### config.mk
export PLATFORM = ihp-sg13g2
export DESIGN_NAME = dds_cmd_sequencer
export DESIGN_NICKNAME = d
export VERILOG_FILES = /design/src/rtl/dds_cmd_pkg.sv /design/src/rtl/dds_reply_tx.sv /design/src/rtl/dds_cmd_sequencer.sv
export SDC_FILE = /design/constraint.sdc
export NUM_CORES = 1
export LEC_CHECK = 0
export BUFFER_PORTS_ARGS = -buffer_cell sg13g2_buf_1
export CAP_MARGIN = 20
export CORE_MARGIN = 24
export CORE_UTILIZATION = 50
export DETAILED_ROUTE_END_ITERATION = 10
export GPL_ROUTABILITY_DRIVEN = 0
export GPL_TIMING_DRIVEN = 0
export HOLD_SLACK_MARGIN = 0.08
export PLACE_DENSITY = 0.7
export SLEW_MARGIN = 20
export SYNTH_ARGS = -nofsm -noshare
export SYNTH_HDL_FRONTEND = slang
export SYNTH_SLANG_ARGS = --single-unit
### constraint.sdc
create_clock -name clk -period 3.9 [get_ports clk]
set_input_delay 0.39 -clock clk [delete_from_list [all_inputs] [get_ports clk]]
set_output_delay 0.39 -clock clk [all_outputs]
set_load 0.02 [all_outputs]
### src/rtl/dds_cmd_pkg.sv
// Shared opcodes, responses, FSM encodings and reply-queue payload for the DDS command sequencer.
package dds_cmd_pkg;

    localparam int unsigned STATUS_LEN = 5;
    localparam int unsigned LEN_W      = 3;

    localparam logic [7:0] OP_FREQ = 8'h46;
    localparam logic [7:0] OP_EN   = 8'h45;
    localparam logic [7:0] OP_DIS  = 8'h44;
    localparam logic [7:0] OP_STAT = 8'h53;

    localparam logic [7:0] RSP_ACK = 8'h4B;
    localparam logic [7:0] RSP_NAK = 8'h4E;

    typedef enum logic [1:0] {
        ST_IDLE,
        ST_PAYLOAD,
        ST_APPLY,
        ST_REPLY
    } state_t;

    typedef enum logic [2:0] {
        TX_IDLE,
        TX_WAIT,
        TX_PULSE,
        TX_HOLD,
        TX_DRAIN
    } tx_state_t;

    // Byte 0 of data is transmitted first.
    typedef struct packed {
        logic [LEN_W-1:0]                 len;
        logic [STATUS_LEN-1:0][7:0]       data;
    } reply_t;

    function automatic reply_t one_byte(input logic [7:0] b);
        reply_t r;
        r         = '0;
        r.len     = LEN_W'(1);
        r.data[0] = b;
        return r;
    endfunction

    function automatic reply_t status_frame(input logic en_v, input logic [31:0] m_v);
        reply_t r;
        r.len  = LEN_W'(STATUS_LEN);
        r.data = {m_v[7:0], m_v[15:8], m_v[23:16], m_v[31:24], {7'b0, en_v}};
        return r;
    endfunction

endpackage

### src/rtl/dds_reply_tx.sv
// Sends a queued reply of 1..5 bytes through the UART transmit handshake.
module dds_reply_tx
    import dds_cmd_pkg::*;
(
    input  logic                       clk,
    input  logic                       rst,
    input  logic                       start,
    input  logic [LEN_W-1:0]           len,
    input  logic [STATUS_LEN-1:0][7:0] data,
    input  logic                       is_transmitting,
    output logic                       transmit,
    output logic [7:0]                 tx_byte,
    output logic                       done
);

    tx_state_t                  state, state_nx;
    logic [LEN_W-1:0]           idx, idx_nx;
    logic [LEN_W-1:0]           len_q, len_nx;
    logic [STATUS_LEN-1:0][7:0] data_q, data_nx;
    logic                       transmit_nx;
    logic [7:0]                 tx_byte_nx;
    logic                       done_nx;

    always_ff @(posedge clk or posedge rst) begin
        if (rst) begin
            state    <= TX_IDLE;
            idx      <= '0;
            len_q    <= '0;
            data_q   <= '0;
            transmit <= 1'b0;
            tx_byte  <= '0;
            done     <= 1'b0;
        end else begin
            state    <= state_nx;
            idx      <= idx_nx;
            len_q    <= len_nx;
            data_q   <= data_nx;
            transmit <= transmit_nx;
            tx_byte  <= tx_byte_nx;
            done     <= done_nx;
        end
    end

    always_comb begin
        state_nx    = state;
        idx_nx      = idx;
        len_nx      = len_q;
        data_nx     = data_q;
        transmit_nx = 1'b0;
        tx_byte_nx  = tx_byte;
        done_nx     = 1'b0;
        case (state)
            TX_IDLE: begin
                if (start) begin
                    idx_nx  = '0;
                    len_nx  = len;
                    data_nx = data;
                    if (len == '0) begin
                        done_nx = 1'b1;
                    end else begin
                        state_nx = TX_WAIT;
                    end
                end
            end
            TX_WAIT: begin
                if (!is_transmitting) begin
                    transmit_nx = 1'b1;
                    tx_byte_nx  = data_q[idx];
                    state_nx    = TX_PULSE;
                end
            end
            TX_PULSE: state_nx = TX_HOLD;
            // Give the UART a cycle to raise busy before sampling it again.
            TX_HOLD:  state_nx = TX_DRAIN;
            TX_DRAIN: begin
                if (!is_transmitting) begin
                    if (idx == len_q - LEN_W'(1)) begin
                        done_nx  = 1'b1;
                        state_nx = TX_IDLE;
                    end else begin
                        idx_nx   = idx + LEN_W'(1);
                        state_nx = TX_WAIT;
                    end
                end
            end
            default: state_nx = TX_IDLE;
        endcase
    end

endmodule

### src/rtl/dds_cmd_sequencer.sv
// UART byte command parser driving the DDS enable, tuning word and load strobe,
// with acknowledge/status replies and an inter-byte payload timeout.
module dds_cmd_sequencer
    import dds_cmd_pkg::*;
#(
    parameter int unsigned TIMEOUT_CYCLES = 1200000,
    parameter int unsigned TO_W           = 21
) (
    input  logic        clk,
    input  logic        rst,
    input  logic        received,
    input  logic [7:0]  rx_byte,
    input  logic        is_transmitting,
    output logic        transmit,
    output logic [7:0]  tx_byte,
    output logic        en,
    output logic [31:0] m,
    output logic        set
);

    state_t          state, state_nx;
    logic [1:0]      idx, idx_nx;
    logic [TO_W-1:0] to_cnt, to_cnt_nx;
    logic [31:0]     shadow, shadow_nx;
    logic [31:0]     m_nx;
    logic            en_nx;
    logic            set_nx;
    logic            start, start_nx;
    reply_t          reply, reply_nx;
    logic            tx_done;

    always_ff @(posedge clk or posedge rst) begin
        if (rst) begin
            state  <= ST_IDLE;
            idx    <= '0;
            to_cnt <= '0;
            shadow <= '0;
            en     <= 1'b0;
            m      <= '0;
            set    <= 1'b0;
            start  <= 1'b0;
            reply  <= '0;
        end else begin
            state  <= state_nx;
            idx    <= idx_nx;
            to_cnt <= to_cnt_nx;
            shadow <= shadow_nx;
            en     <= en_nx;
            m      <= m_nx;
            set    <= set_nx;
            start  <= start_nx;
            reply  <= reply_nx;
        end
    end

    always_comb begin
        state_nx  = state;
        idx_nx    = idx;
        to_cnt_nx = to_cnt;
        shadow_nx = shadow;
        en_nx     = en;
        m_nx      = m;
        set_nx    = 1'b0;
        start_nx  = 1'b0;
        reply_nx  = reply;
        case (state)
            ST_IDLE: begin
                if (received) begin
                    state_nx = ST_REPLY;
                    start_nx = 1'b1;
                    case (rx_byte)
                        OP_FREQ: begin
                            idx_nx    = '0;
                            to_cnt_nx = '0;
                            state_nx  = ST_PAYLOAD;
                            start_nx  = 1'b0;
                        end
                        OP_EN: begin
                            en_nx    = 1'b1;
                            reply_nx = one_byte(RSP_ACK);
                        end
                        OP_DIS: begin
                            en_nx    = 1'b0;
                            reply_nx = one_byte(RSP_ACK);
                        end
                        OP_STAT: reply_nx = status_frame(en, m);
                        default: reply_nx = one_byte(RSP_NAK);
                    endcase
                end
            end
            ST_PAYLOAD: begin
                // A byte in the expiry cycle wins over the timeout.
                if (received) begin
                    shadow_nx = {shadow[23:0], rx_byte};
                    idx_nx    = idx + 2'd1;
                    to_cnt_nx = '0;
                    if (idx == 2'd3) begin
                        m_nx     = shadow_nx;
                        set_nx   = 1'b1;
                        state_nx = ST_APPLY;
                    end
                end else if (to_cnt == TO_W'(TIMEOUT_CYCLES - 1)) begin
                    shadow_nx = '0;
                    reply_nx  = one_byte(RSP_NAK);
                    start_nx  = 1'b1;
                    state_nx  = ST_REPLY;
                end else begin
                    to_cnt_nx = to_cnt + TO_W'(1);
                end
            end
            ST_APPLY: begin
                reply_nx = one_byte(RSP_ACK);
                start_nx = 1'b1;
                state_nx = ST_REPLY;
            end
            ST_REPLY: begin
                if (tx_done) begin
                    state_nx = ST_IDLE;
                end
            end
            default: state_nx = ST_IDLE;
        endcase
    end

    dds_reply_tx u_reply_tx (
        .clk             (clk),
        .rst             (rst),
        .start           (start),
        .len             (reply.len),
        .data            (reply.data),
        .is_transmitting (is_transmitting),
        .transmit        (transmit),
        .tx_byte         (tx_byte),
        .done            (tx_done)
    );

endmodule

### After elaboration in Yosys (flattened, before gate mapping)

Cells that the tools add are included.

| storage, ports and cells | value |
|---|---|
| bits in registers | 186 |
| bits in latches | 0 |
| memory bits (writable) | 0 |
| bits in read-only memories | 0 |
| input bits | 12 |
| output and inout bits | 43 |
| memories kept | 0 |

| cells by class | value |
|---|---|
| $add $sub $neg | 4 |
| multipliers | 0 |
| div/mod/pow operators | 0 |
| magnitude comparators | 1 |
| equal/unequal tests | 29 |
| shift operators | 0 |
| muxes and demuxes | 51 |
| bitwise gates (word level) | 1 |
| reduce and logical (&&, ||, !) cells | 20 |

Operators with widths:

| operator | number |
|---|---|
| $pmux 43 s3 | 2 |
| $mux 43 | 3 |
| $mux 21 | 4 |
| $mux 24 | 2 |
| $pmux 21 s2 | 1 |
| $eq 8x7->1 const B | 4 |
| $bmux 8 s3 | 1 |
| $ne 2x2->1 const B | 11 |
| $add 21x1->21 const B | 1 |
| $eq 21x21->1 const B | 1 |
| $mux 3 | 7 |
| $reduce_and 4->1 | 5 |
| $mux 2 | 9 |
| $pmux 3 s5 | 1 |
| $mux 1 | 14 |
| $ne 3x3->1 const B | 3 |
| $mux 8 | 1 |
| $pmux 2 s4 | 1 |
| $reduce_bool 2->1 | 4 |
| $eq 2x2->1 const B | 3 |
| $eq 3x2->1 const B | 2 |
| $logic_not 3->1 | 2 |
| $pmux 3 s2 | 1 |
| $reduce_and 2->1 | 3 |
| other kinds (18) | 20 |

### Logic depth before layout (Yosys ltp)

Gate-level depths: netlist (run 1).

| logic depth | value |
|---|---|
| depth in word-level cells | 5 |
| mapped depth | 8 |

### By module

A second synthesis (run 1) with hierarchy kept.

| second synthesis, totals | value |
|---|---|
| cells, all modules | 698 |
| area, all modules | 14570.1 µm² |

Modules (own cells, without submodules):

| module | instances | cells each | area each (µm²) | seq. area each (µm²) |
|---|---|---|---|---|
| dds_cmd_sequencer | 1 | 500 | 9738.8 | 5927.6 |
| dds_reply_tx | 1 | 198 | 4831.3 | 2890.3 |

### Least setup slack after synthesis (run 1)

No wires, ideal clock.

| timing | value |
|---|---|
| path kind | input to register |
| start point | in rx_byte[6] |
| end point | reg reply[24] (netlist name) |
| data arrival time | 1214 ps |
| data required time | 3782 ps |
| slack | 2568 ps |
| stages on the path | 8 |
| path buffers | 3 |
| cell sequence | nor2b_1 -> and2_1 -> buf_2 -> and4_1 -> buf_2 -> buf_1 -> and2_1 -> mux2_1 |

| between the ends | value |
|---|---|
| word-level cells in the longest chain between the ends | 5 |
| elaborated cells between the ends (all ways) | 10 |
| classes of those cells | eq/ne (5); mux (3); reduce/logical (2) |

Ends and longest elaborated chain:

| element | RTL line | RTL |
|---|---|---|
| from (decl) | dds_cmd_sequencer.sv:12 | `input logic [7:0] rx_byte,` |
| $eq 8x7->1 | dds_cmd_sequencer.sv:71 | `case (rx_byte)` |
| $reduce_or 2->1 (no line) | - |  |
| $pmux 43 s3 | dds_cmd_sequencer.sv:71 |  |
| $mux 43 | dds_cmd_sequencer.sv:68 | `if (received) begin` |
| $pmux 43 s3 | dds_cmd_sequencer.sv:66 | `case (state)` |
| to (signal assigned) | dds_cmd_sequencer.sv:52 | `reply <= reply_nx;` |
| to (decl) | dds_cmd_sequencer.sv:29 | `reply_t reply, reply_nx;` |

Parallel ways exist; a longest one is shown, timed or not. The select of a mux whose other input is x is not followed.
A chain may end at the register's enable or synchronous reset.

### Final worst setup path (run 1)

| timing | value |
|---|---|
| start point | reg to_cnt[8] |
| end point | reg reply[8] (netlist name) |

| between the ends | value |
|---|---|
| word-level cells in the longest chain between the ends | 3 |

Ends and longest elaborated chain:

| element | RTL line | RTL |
|---|---|---|
| from (decl) | dds_cmd_sequencer.sv:23 | `logic [TO_W-1:0] to_cnt, to_cnt_nx;` |
| from (signal assigned) | dds_cmd_sequencer.sv:46 | `to_cnt <= to_cnt_nx;` |
| $eq 21x21->1 | dds_cmd_sequencer.sv:102 | `end else if (to_cnt == TO_W'(TIMEOUT_CYCLES - 1)) begin` |
| $ne 2x2->1 (no line) | - |  |
| $reduce_and 5->1 (no line) | - |  |

Every way passes these cells.

==> run metrics, run 1 <==
wire length on Metal4 906 um; largest family of logic cells by synthesized area multiplexers; DRT Metal2 WL 14,100 um; Clock Tree Buf Depth 3; drc violations 0; NetSw 1.00 mW; Max Slew Vio Count 0; overall power about 5.3 mW; total CTS buffers 49; # IOs 55; FF-to-FF setup slack 1.77 ns; WP data arrival 2.38 ns; measured slew at the worst slew-check pin approximately 0.40 ns; Multi-input gate area 5220 sq um; Fmax 0.470 GHz; hold endpoint u_reply_tx.state[2]$_DFFE_PP0P_; die span in y 217 um; initial detailed-routing violation count 306; Leak Pwr 826 nW; worst-path cell chain nand4_1 > nor4_2 > and3_1 > a21oi_2 > inv_8 > buf_1 > buf_16 > buf_1 > mux2_1; P&R area growth vs syn 16.8%; Crit Path Class reg2reg; total stage count of the critical path 9; total track usage 0.0754; post-synthesis cell count 664; clock sinks 174; Die Wd about 220 um; setup violators final 0; min-delay src is_transmitting; Reg clk slew, reported paths approximately 0.03 ns; Filler cells 1,384; r2r worst-path depth 9; worst r2r dst reply[8]$_DFFE_PP0P_; Crit-path slowest cell buf_1; WL Metal3 11,200 um; vias in the first global route 5,800; Worst Clk Skew 0.00685 ns; TritonRoute pass-1 iters 5; min Tclk post-route around 2.1 ns; final hold vios 0; via count 5,476; initial core utilization 0.510; Unique masters post-synth 34; Sw Ratio 0.189; # hold bufs at CTS 0; fraction of layout cells with a size suffix above 1 0.0868; grt total ovfl 0; top_reg_cell synth dfrbpq_1; # Taps 0; Syn Area/Cell 21.6 sq um; DR vias/cell ~6.5; Max-Cap Viols 0; Flop pwr share 0.532; Post-DRT Antenna Nets 0; clock root buffer buf_8; global-route wire length before repair roughly 41,000 um; row count 44; Int Pwr 4.28 mW; Worst slew margin 0.842; critical path's most frequent cell buf_1; setup TNS 0 ns; worst path required time roughly 4.2 ns; Post-CTS Resized 0; RSZ-0062 raised after global routing false; post-layout util 0.596; Mapped Nets 676; hold depth 3; largest net degree at the start of global routing 17; register area about 8500 sq um; violated checks max-fanout violations; worst setup margin 1.77 ns; die area 47,200 sq um; synth warn 1; register area share after synthesis 0.595; CP endpoint kind flop; FF-to-FF Start to_cnt[8]$_DFFE_PP0P_; Final Cycle Share 0.545; Mapped Area roughly 14,000 sq um; Core Area 28,100 sq um; maximum VDD drop ~3.4 mV; setup slack at placement 1.72 ns; wire per inst 31.3 um; TritonCTS clock tree done; post-synthesis xor/xnor area fraction 0.00202; Clk network pwr share 0.340; drt total wl about 26,000 um; Logic pwr share 0.127; status finished with violations; diode count 0; power density cells about 320 nW/um^2; antenna violations before repair 0; Final #Nets 841; flops & latches, synth 174; post-synthesis mux area share 0.162; CP peak stage delay approximately 0.33 ns; worst hold path type in2reg; I/O Buffers 53; startpoint type of the worst setup path flop; CP delay by family, top buffers and inverters; area fraction in compound gates after synthesis 0.0615; postcts setup bufs 0; max-fanout violation count 1; worst path bufs/invs 4; simple-gate share of the synthesized area 0.138; Worst Path Max Fanout 8; post-DP HPWL ~20,000 um; H-tree levels 5; Worst-Skew Late Latency 0.37 ns
logic make-up after synthesis:
kind of cell           count (synthesis)
AO/OA/AOI/OAI                         81
XOR/XNOR                               2
buffers and inverters                 67
flip-flops                           174
multiplexers                         127
AND/OR/NAND/NOR                      213
per-stage QoR:
step | hold WS (ns) | std cells | instance area [sq um]
6_report | 0.214 | 841 | 16700
5_1_grt | 0.197 | 841 | 16700
4_1_cts | 0.194 | 841 | 16700
3_5_place_dp | 0.275 | 778 | 15200
3_3_place_gp | 0.270 | 717 | 14700
2_1_floorplan | 0.262 | 664 | 14300
power by group through the flow:
stage	Sequential [mW]	Clock, mW	Combinational, mW
after global placement	2.85	0	0.615
after floorplan	2.85	0	0.468
after detailed placement	2.84	0	0.675
after CTS	2.82	1.81	0.679
after global routing	2.83	1.89	0.728
final	2.81	1.80	0.673
synth_stat cells (all sizes together) (5+ instances only):
cell / count / area (sq um)
a21o: 28 / 356
nor2: 16 / 120
dfrbpq: 174 / 8520
inv: 25 / 149
mux2: 126 / 2290
a22oi: 13 / 141
nor2b: 18 / 163
o21ai: 30 / 272
nand2: 29 / 214
nand4: 19 / 207
and4: 5 / 72.6
nand3: 21 / 191
and2: 82 / 744
buf: 42 / 445
a21oi: 7 / 68.9
nand2b: 8 / 72.6
how the worst max path moves through the flow:
| stage | startpoint | end |
|---|---|---|
| 2_1_floorplan | rst | en$_DFFE_PP0P_ |
| 3_3_place_gp | rst | u_reply_tx.state[2]$_DFFE_PP0P_ |
| 3_5_place_dp | rx_byte[6] | reply[42]$_DFFE_PP0P_ |
| 4_1_cts | to_cnt[8]$_DFFE_PP0P_ | reply[8]$_DFFE_PP0P_ |
| 5_1_grt | to_cnt[8]$_DFFE_PP0P_ | reply[8]$_DFFE_PP0P_ |
| 6_report | to_cnt[8]$_DFFE_PP0P_ | reply[8]$_DFFE_PP0P_ |
registers in the layout, indices dropped and copies added (netlist names):
register,cells
set,1
u_reply_tx.idx,3
en,1
shadow,24
u_reply_tx.state,3
m,32
reply,37
idx,2
u_reply_tx.transmit,1
u_reply_tx.data_q,35
u_reply_tx.done,1
start,1
u_reply_tx.tx_byte,8
state,2
to_cnt,21
u_reply_tx.len_q,2
per-layer routing:
metal / share of wire / vias to the layer above / track usage
Metal1: - / 2803 / -
Metal2: 0.54 / 2529 / 0.195
Metal3: 0.43 / 142 / 0.114
Metal4: 0.034 / 2 / 0.00157
Metal5: 0.000038 / - / 0
worst register-to-register path, stage delays in order (launching register included):
cell and delay [ns]:
dfrbpq_1 0.23, nand4_1 0.21, nor4_2 0.27, and3_1 0.19
a21oi_2 0.13, inv_8 0.05, buf_1 0.33, buf_16 0.17
buf_1 0.22, mux2_1 0.22
cell usage in the layout (no fill, tap or decap), types with 5 or more instances in the layout:
| cell type | n |
|---|---|
| dfrbpq_1 | 174 |
| buf_1 | 139 |
| mux2_1 | 126 |
| and2_1 | 82 |
| inv_1 | 38 |
| buf_8 | 33 |
| o21ai_1 | 30 |
| nand2_1 | 28 |
| a21o_1 | 28 |
| nand3_1 | 21 |
| nand4_1 | 19 |
| buf_16 | 19 |
| nor2b_1 | 18 |
| nor2_1 | 15 |
| buf_2 | 14 |
| a22oi_1 | 13 |
| nand2b_1 | 8 |
| a21oi_1 | 6 |
| and4_1 | 5 |
final cells by class:
cell class | instances | share of cell area
Buffer | 42 | 0.0265
Inverter | 25 | 0.00889
Multi-Input combinational cell | 423 | 0.312
Sequential cell | 174 | 0.509
Clock inverter | 14 | 0.00455
Clock buffer | 49 | 0.0898
Timing Repair Buffer | 114 | 0.0494
No activity file was read; power rests on OpenSTA's default activity.
==> inputs of run 2 (changes only) <==
==> constraint.sdc (replaced) <==
create_clock -name clk -period 2 [get_ports clk]
set_input_delay 0.2 -clock clk [delete_from_list [all_inputs] [get_ports clk]]
set_output_delay 0.2 -clock clk [all_outputs]
set_load 0.02 [all_outputs]
==> run 2 against run 1 <==
  * Sequential power increased by 95%
  * Critical endpoint is now reply[42]$_DFFE_PP0P_
  * The run still ends with max-fanout violations unresolved
  * Non-clock buffer count increased by 4
  * Clock skew decreased by 0.00067 ns
==> run metrics, run 2 (synthesized netlist as in run 1, its figures left out) <==
status finished with violations (unchanged); violated checks max-fanout violations (unchanged); Worst Clk Skew 0.00618 ns (was 0.00685 ns); Crit-path slowest cell dfrbpq_1 (was buf_1); # IOs 55 (unchanged); min Tclk post-route 1.83 ns (was 2.13 ns); Leak Pwr 829 nW (was 826 nW); P&R area growth vs syn 17.3% (was 16.8%); Final Cycle Share 0.917 (was 0.545); maximum VDD drop 6.75 mV (was 3.42 mV); worst path bufs/invs 4 (unchanged); H-tree levels 5 (unchanged); largest net degree at the start of global routing 17 (unchanged); RSZ-0062 raised after global routing false (unchanged); fraction of layout cells with a size suffix above 1 0.0923 (was 0.0868); postcts setup bufs 0 (unchanged); worst hold path type in2reg (unchanged); Die Wd 217 um (unchanged); worst path required time 2.25 ns (was 4.15 ns); initial detailed-routing violation count 370 (was 306); Worst Path Max Fanout 8 (unchanged); post-layout util 0.599 (was 0.596); total CTS buffers 49 (unchanged); DR vias/cell 6.46 (was 6.51); measured slew at the worst slew-check pin 0.326 ns (was 0.397 ns); largest registers reply: 37 flops, u_reply_tx.data_q: 35 flops, m: 32 flops (unchanged); grt total ovfl 0 (unchanged); final hold vios 0 (unchanged); startpoint type of the worst setup path flop (unchanged); post-DP HPWL 20,400 um (about the same); Multi-input gate area 5220 sq um (unchanged); antenna violations before repair 0 (unchanged); initial core utilization 0.510 (unchanged); Max Slew Vio Count 0 (unchanged); global-route wire length before repair 41,700 um (was 41,200 um); Reg clk slew, reported paths 0.03 ns (about the same); Worst-Skew Late Latency 0.37 ns (about the same); critical path's most frequent cell buf_2 (was buf_1); clock sinks 174 (unchanged); WP data arrival 2.08 ns (was 2.38 ns); Clock Tree Buf Depth 3 (unchanged); wire per inst 31.6 um (was 31.3 um); die span in y 217 um (unchanged); power density cells 613 nW/um^2 (was 316 nW/um^2); largest reg by FF count reply (unchanged); Core Area 28,100 sq um (unchanged); Worst slew margin 0.870 (was 0.842); commonest non-fill, non-tap cells in the layout dfrbpq_1 (174), buf_1 (135), mux2_1 (126) (was dfrbpq_1 (174), buf_1 (139), mux2_1 (126)); setup violators final 0 (unchanged); worst-path cell chain nand4_1 > nor4_2 > and3_1 > a21oi_2 > inv_8 > buf_2 > buf_16 > buf_2 > mux2_1 (was nand4_1 > nor4_2 > and3_1 > a21oi_2 > inv_8 > buf_1 > buf_16 > buf_1 > mux2_1); Finished Cell Area 16,800 sq um (was 16,700 sq um); Filler cells 1,369 (was 1,384); # Taps 0 (unchanged); Final #Nets 845 (was 841); vias in the first global route 5,849 (was 5,800); clock root buffer buf_8 (unchanged); placed cells 778 (unchanged); total track usage 0.0763 (was 0.0754); drc violations 0 (unchanged); die area 47,200 sq um (unchanged); max reg flops 37 (unchanged); CP delay by family, top simple AND/OR/NAND/NOR gates (was buffers and inverters); TritonRoute pass-1 iters 4 (was 5); DP Area 15,200 sq um (about the same); CP peak stage delay 0.23 ns (was 0.33 ns); Post-DRT Antenna Nets 0 (unchanged); via count 5,456 (was 5,476); commonest non-fill, non-tap cell in the layout dfrbpq_1 (unchanged); count of non-filler cells in the finished layout 845 (was 841); Max-Cap Viols 0 (unchanged); register area 8520 sq um (unchanged); drt total wl 26,700 um (was 26,300 um); TritonCTS clock tree done (unchanged); CP endpoint kind flop (unchanged); diode count 0 (unchanged); Fmax 0.545 GHz (was 0.470 GHz); max-fanout violation count 1 (unchanged); I/O Buffers 53 (unchanged); Crit Path Class reg2reg (unchanged); row count 44 (unchanged)
run 2: metrics by stage:
stage	power [mW]	worst slack (ns)	TNS [ns]	hold WS, ns
6_report	10.3	0.167	0	0.0967
5_1_grt	10.6	0.0322	0	0.0844
4_1_cts	10.3	0.0215	0	0.0832
3_5_place_dp	6.85	-0.135	-2.83	0.277
3_3_place_gp	6.73	-0.499	-79.82	0.270
2_1_floorplan	6.45	0.0876	0	0.262
run 2: what timing repair did:
action | 4_1_cts | 5_1_grt
gates resized for setup | 1 | 3
setup endpoints to repair | 23 | 23
pin swaps | 0 | 1
hold endpoints to repair | 6 | 0
hold buffers | 4 | 0
run 2: final timing paths:
kind,from,endpoint,slack [ns],cells past startpoint
setup / recovery,to_cnt[8]$_DFFE_PP0P_,reply[42]$_DFFE_PP0P_,0.17,9
hold reg to reg,u_reply_tx.tx_byte[2]$_DFFE_PP0P_,u_reply_tx.tx_byte[2]$_DFFE_PP0P_,0.28,2
hold / removal,rx_byte[5],m[5]$_DFFE_PP0P_,0.1,2
max in group asynchronous,rst,reply[13]$_DFFE_PP0P_,0.84,7
setup reg to reg,to_cnt[8]$_DFFE_PP0P_,reply[42]$_DFFE_PP0P_,0.17,9
min in group asynchronous,rst,u_reply_tx.data_q[22]$_DFFE_PP0P_,0.35,4
run 2: metal layers:
layer | wire, um | vias up | share of wire | track usage
Metal5 | 0 | - | 0 | 0
Metal4 | 783 | 0 | 0.029 | 0.00176
Metal1 | - | 2805 | - | -
Metal2 | 14700 | 2546 | 0.55 | 0.200
Metal3 | 11300 | 105 | 0.42 | 0.113
run 2: worst reg2reg max path, stage by stage, from the launching register on:
cell and delay, ns:
dfrbpq_1 0.23, nand4_1 0.21, nor4_2 0.23, and3_1 0.19, a21oi_2 0.13, inv_8 0.05
buf_2 0.21, buf_16 0.13, buf_2 0.15, mux2_1 0.19
run 2: layout make-up:
class | count | area share
buffer | 42 | 0.0264
clock buffer | 49 | 0.0894
clock inverter | 14 | 0.00453
inverter | 25 | 0.00895
multi-input combinational | 423 | 0.310
sequential | 174 | 0.507
timing repair buffer | 118 | 0.0535
run 2: report_power, final:
part / switching, mW / internal (mW) / total (mW)
clock: 1.11 / 2.39 / 3.50
combinational: 0.658 / 0.666 / 1.32
sequential: 0.188 / 5.30 / 5.49
total: 1.95 / 8.36 / 10.3
==> inputs of run 3 (changes only) <==
--- a/config.mk
+++ b/config.mk
@@ -11,7 +11,6 @@
 export CORE_UTILIZATION = 50
 export DETAILED_ROUTE_END_ITERATION = 10
 export GPL_ROUTABILITY_DRIVEN = 0
-export GPL_TIMING_DRIVEN = 0
 export HOLD_SLACK_MARGIN = 0.08
 export PLACE_DENSITY = 0.7
 export SLEW_MARGIN = 20
==> run 3 against run 2 <==
  * The run still ends with max-fanout violations unresolved
  * Non-clock buffer count shrank 21
  * Via count shrank 3.9%
  * Register-to-register slack gained 0.20 ns
  * Die area is the same
  * Sequential power is essentially flat
  * Maximum frequency grew 9.6%
  * Critical path type is now in2reg
  * Highest routed layer is now Metal5
==> run metrics, run 3 (synthesized netlist as in run 1, its figures left out) <==
total CTS buffers 49 (unchanged); # IOs 55 (unchanged); drt total wl 23,400 um (was 26,700 um); global route hottest layer Metal2 (unchanged); antenna violations before repair 0 (unchanged); setup slack at placement 0.300 ns (was -0.135 ns); row count 44 (unchanged); Crit Path Class in2reg (was reg2reg); die area 47,200 sq um (unchanged); final hold vios 0 (unchanged); H-tree levels 5 (unchanged); Final #Nets 824 (was 845); largest net degree at the start of global routing 17 (unchanged); WL Metal3 10,500 um (was 11,300 um); Core Area 28,100 sq um (unchanged); worst hold path type in2reg (unchanged); GRT Metal4 Usage 0 (was 0.00176); Fmax 0.598 GHz (was 0.545 GHz); Crit-path slowest cell o21ai_1 (was dfrbpq_1); violated checks max-fanout violations (unchanged); DR vias/cell 6.36 (was 6.46); post-DP HPWL 17,900 um (was 20,400 um); wire per inst 28.4 um (was 31.6 um); min Tclk post-route 1.67 ns (was 1.83 ns); Reg clk slew, reported paths 0.03 ns (about the same); TritonRoute pass-1 iters 4 (unchanged); setup violators final 0 (unchanged); # hold bufs at CTS 5 (was 4); grt Metal2 use 0.165 (was 0.200); Filler cells 1,360 (was 1,369); status finished with violations (unchanged); fraction of layout cells with a size suffix above 1 0.0837 (was 0.0923); placed cells 756 (was 778); initial core utilization 0.510 (unchanged); via count 5,241 (was 5,456); Worst slew margin 0.815 (was 0.870); worst setup margin 0.327 ns (was 0.167 ns); DP Area 14,900 sq um (was 15,200 sq um); # Taps 0 (unchanged); global-route wire length before repair 37,600 um (was 41,700 um); worst-path cell chain dlygate4sd3_1 > buf_1 > nor2b_1 > and4_1 > o21ai_1 > buf_2 > buf_1 > nor2b_1 > mux2_1 (was nand4_1 > nor4_2 > and3_1 > a21oi_2 > inv_8 > buf_2 > buf_16 > buf_2 > mux2_1); initial detailed-routing violation count 352 (was 370); Post-CTS Resized 0 (was 1); setup TNS 0 ns (unchanged); Die Wd 217 um (unchanged); grt total ovfl 0 (unchanged); Max Slew Vio Count 0 (unchanged); maximum VDD drop 6.52 mV (was 6.75 mV); commonest non-fill, non-tap cells in the layout dfrbpq_1 (174), mux2_1 (126), buf_1 (122) (was dfrbpq_1 (174), buf_1 (135), mux2_1 (126)); TritonCTS clock tree done (unchanged); I/O Buffers 54 (was 53); Worst-Skew Late Latency 0.37 ns (about the same); Leak Pwr 843 nW (was 829 nW); Clock Tree Buf Depth 3 (unchanged); largest reg by FF count reply (unchanged); max reg flops 37 (unchanged); Post-DRT Antenna Nets 0 (unchanged); postcts setup bufs 0 (unchanged); Worst Clk Skew 0.00749 ns (was 0.00618 ns); WP data arrival 1.92 ns (was 2.08 ns); diode count 0 (unchanged); CP peak stage delay 0.37 ns (was 0.23 ns); startpoint type of the worst setup path input pin (was flop); P&R area growth vs syn 15.5% (was 17.3%); clock root buffer buf_8 (unchanged); commonest non-fill, non-tap cell in the layout dfrbpq_1 (unchanged); drc violations 0 (unchanged); clock sinks 174 (unchanged); power density cells 612 nW/um^2 (was 613 nW/um^2); measured slew at the worst slew-check pin 0.465 ns (was 0.326 ns); Metal3 Use GR 0.111 (was 0.113); Finished Cell Area 16,600 sq um (was 16,800 sq um); max-fanout violation count 1 (unchanged); largest registers reply: 37 flops, u_reply_tx.data_q: 35 flops, m: 32 flops (unchanged); wire length on Metal4 699 um (was 783 um); vias in the first global route 5,639 (was 5,849); worst path required time 2.25 ns (about the same); DRT Metal2 WL 12,200 um (was 14,700 um); Max-Cap Viols 0 (unchanged); count of non-filler cells in the finished layout 824 (was 845); RSZ-0062 raised after global routing false (unchanged); Worst Path Max Fanout 8 (unchanged); CP endpoint kind flop (unchanged); total track usage 0.0676 (was 0.0763); Final Cycle Share 0.836 (was 0.917); post-layout util 0.589 (was 0.599); die span in y 217 um (unchanged)
[run 3: changes by cell type in the layout (fill, tap and decap cells not counted)]
cell	previous run	this run
buf_1	135	122
dlygate4sd3_1	4	5
buf_2	18	11
buf_4	0	1
buf_16	19	16
[run 3: where the power goes]
part / switching [mW] / internal [mW] / total [mW]
Sequential: 0.213 / 5.30 / 5.51
Clock: 1.10 / 2.39 / 3.49
Combinational: 0.562 / 0.570 / 1.13
[run 3: final timing paths]
path / endpoint / from / slack (ns) / depth (start not counted)
max in group asynchronous: to_cnt[17]$_DFFE_PP0P_ / rst / 1.24 / 5
min in group asynchronous: shadow[7]$_DFFE_PP0P_ / rst / 0.27 / 3
hold / removal: m[2]$_DFFE_PP0P_ / rx_byte[2] / 0.11 / 2
setup / recovery: to_cnt[13]$_DFFE_PP0P_ / rx_byte[6] / 0.33 / 9
setup reg to reg: reply[31]$_DFFE_PP0P_ / to_cnt[9]$_DFFE_PP0P_ / 0.37 / 8
hold reg to reg: u_reply_tx.tx_byte[2]$_DFFE_PP0P_ / u_reply_tx.tx_byte[2]$_DFFE_PP0P_ / 0.28 / 2
[run 3: metal layers]
metal | up-vias | share of wire
Metal3 | 112 | 0.45
Metal1 | 2762 | -
Metal2 | 2365 | 0.52
Metal4 | 2 | 0.030
Metal5 | - | 0.00060
[run 3: final cells by class]
class / count / area [sq um] / share of cell area
Multi-Input combinational cell: 423 / 5220 / 0.315
Clock buffer: 49 / 1500 / 0.0908
Inverter: 25 / 151 / 0.00910
Clock inverter: 14 / 76.2 / 0.00460
Sequential cell: 174 / 8520 / 0.515
Timing Repair Buffer: 139 / 1080 / 0.0653
[run 3: worst max-delay path: cells and delay by family]
| family | cells | cell delay, ns |
|---|---|---|
| buffers and inverters | 4 | 0.85 |
| and+or+nand+nor | 3 | 0.40 |
| AOI/OAI and AO/OA | 1 | 0.37 |
| muxes | 1 | 0.11 |
[run 3: stage by stage]
| step | hold WS, ns | power (mW) |
|---|---|---|
| 2_1_floorplan | 0.262 | 6.45 |
| 3_3_place_gp | 0.275 | 6.63 |
| 3_5_place_dp | 0.275 | 6.68 |
| 4_1_cts | 0.0840 | 10.2 |
| 5_1_grt | 0.0904 | 10.5 |
| 6_report | 0.105 | 10.1 |
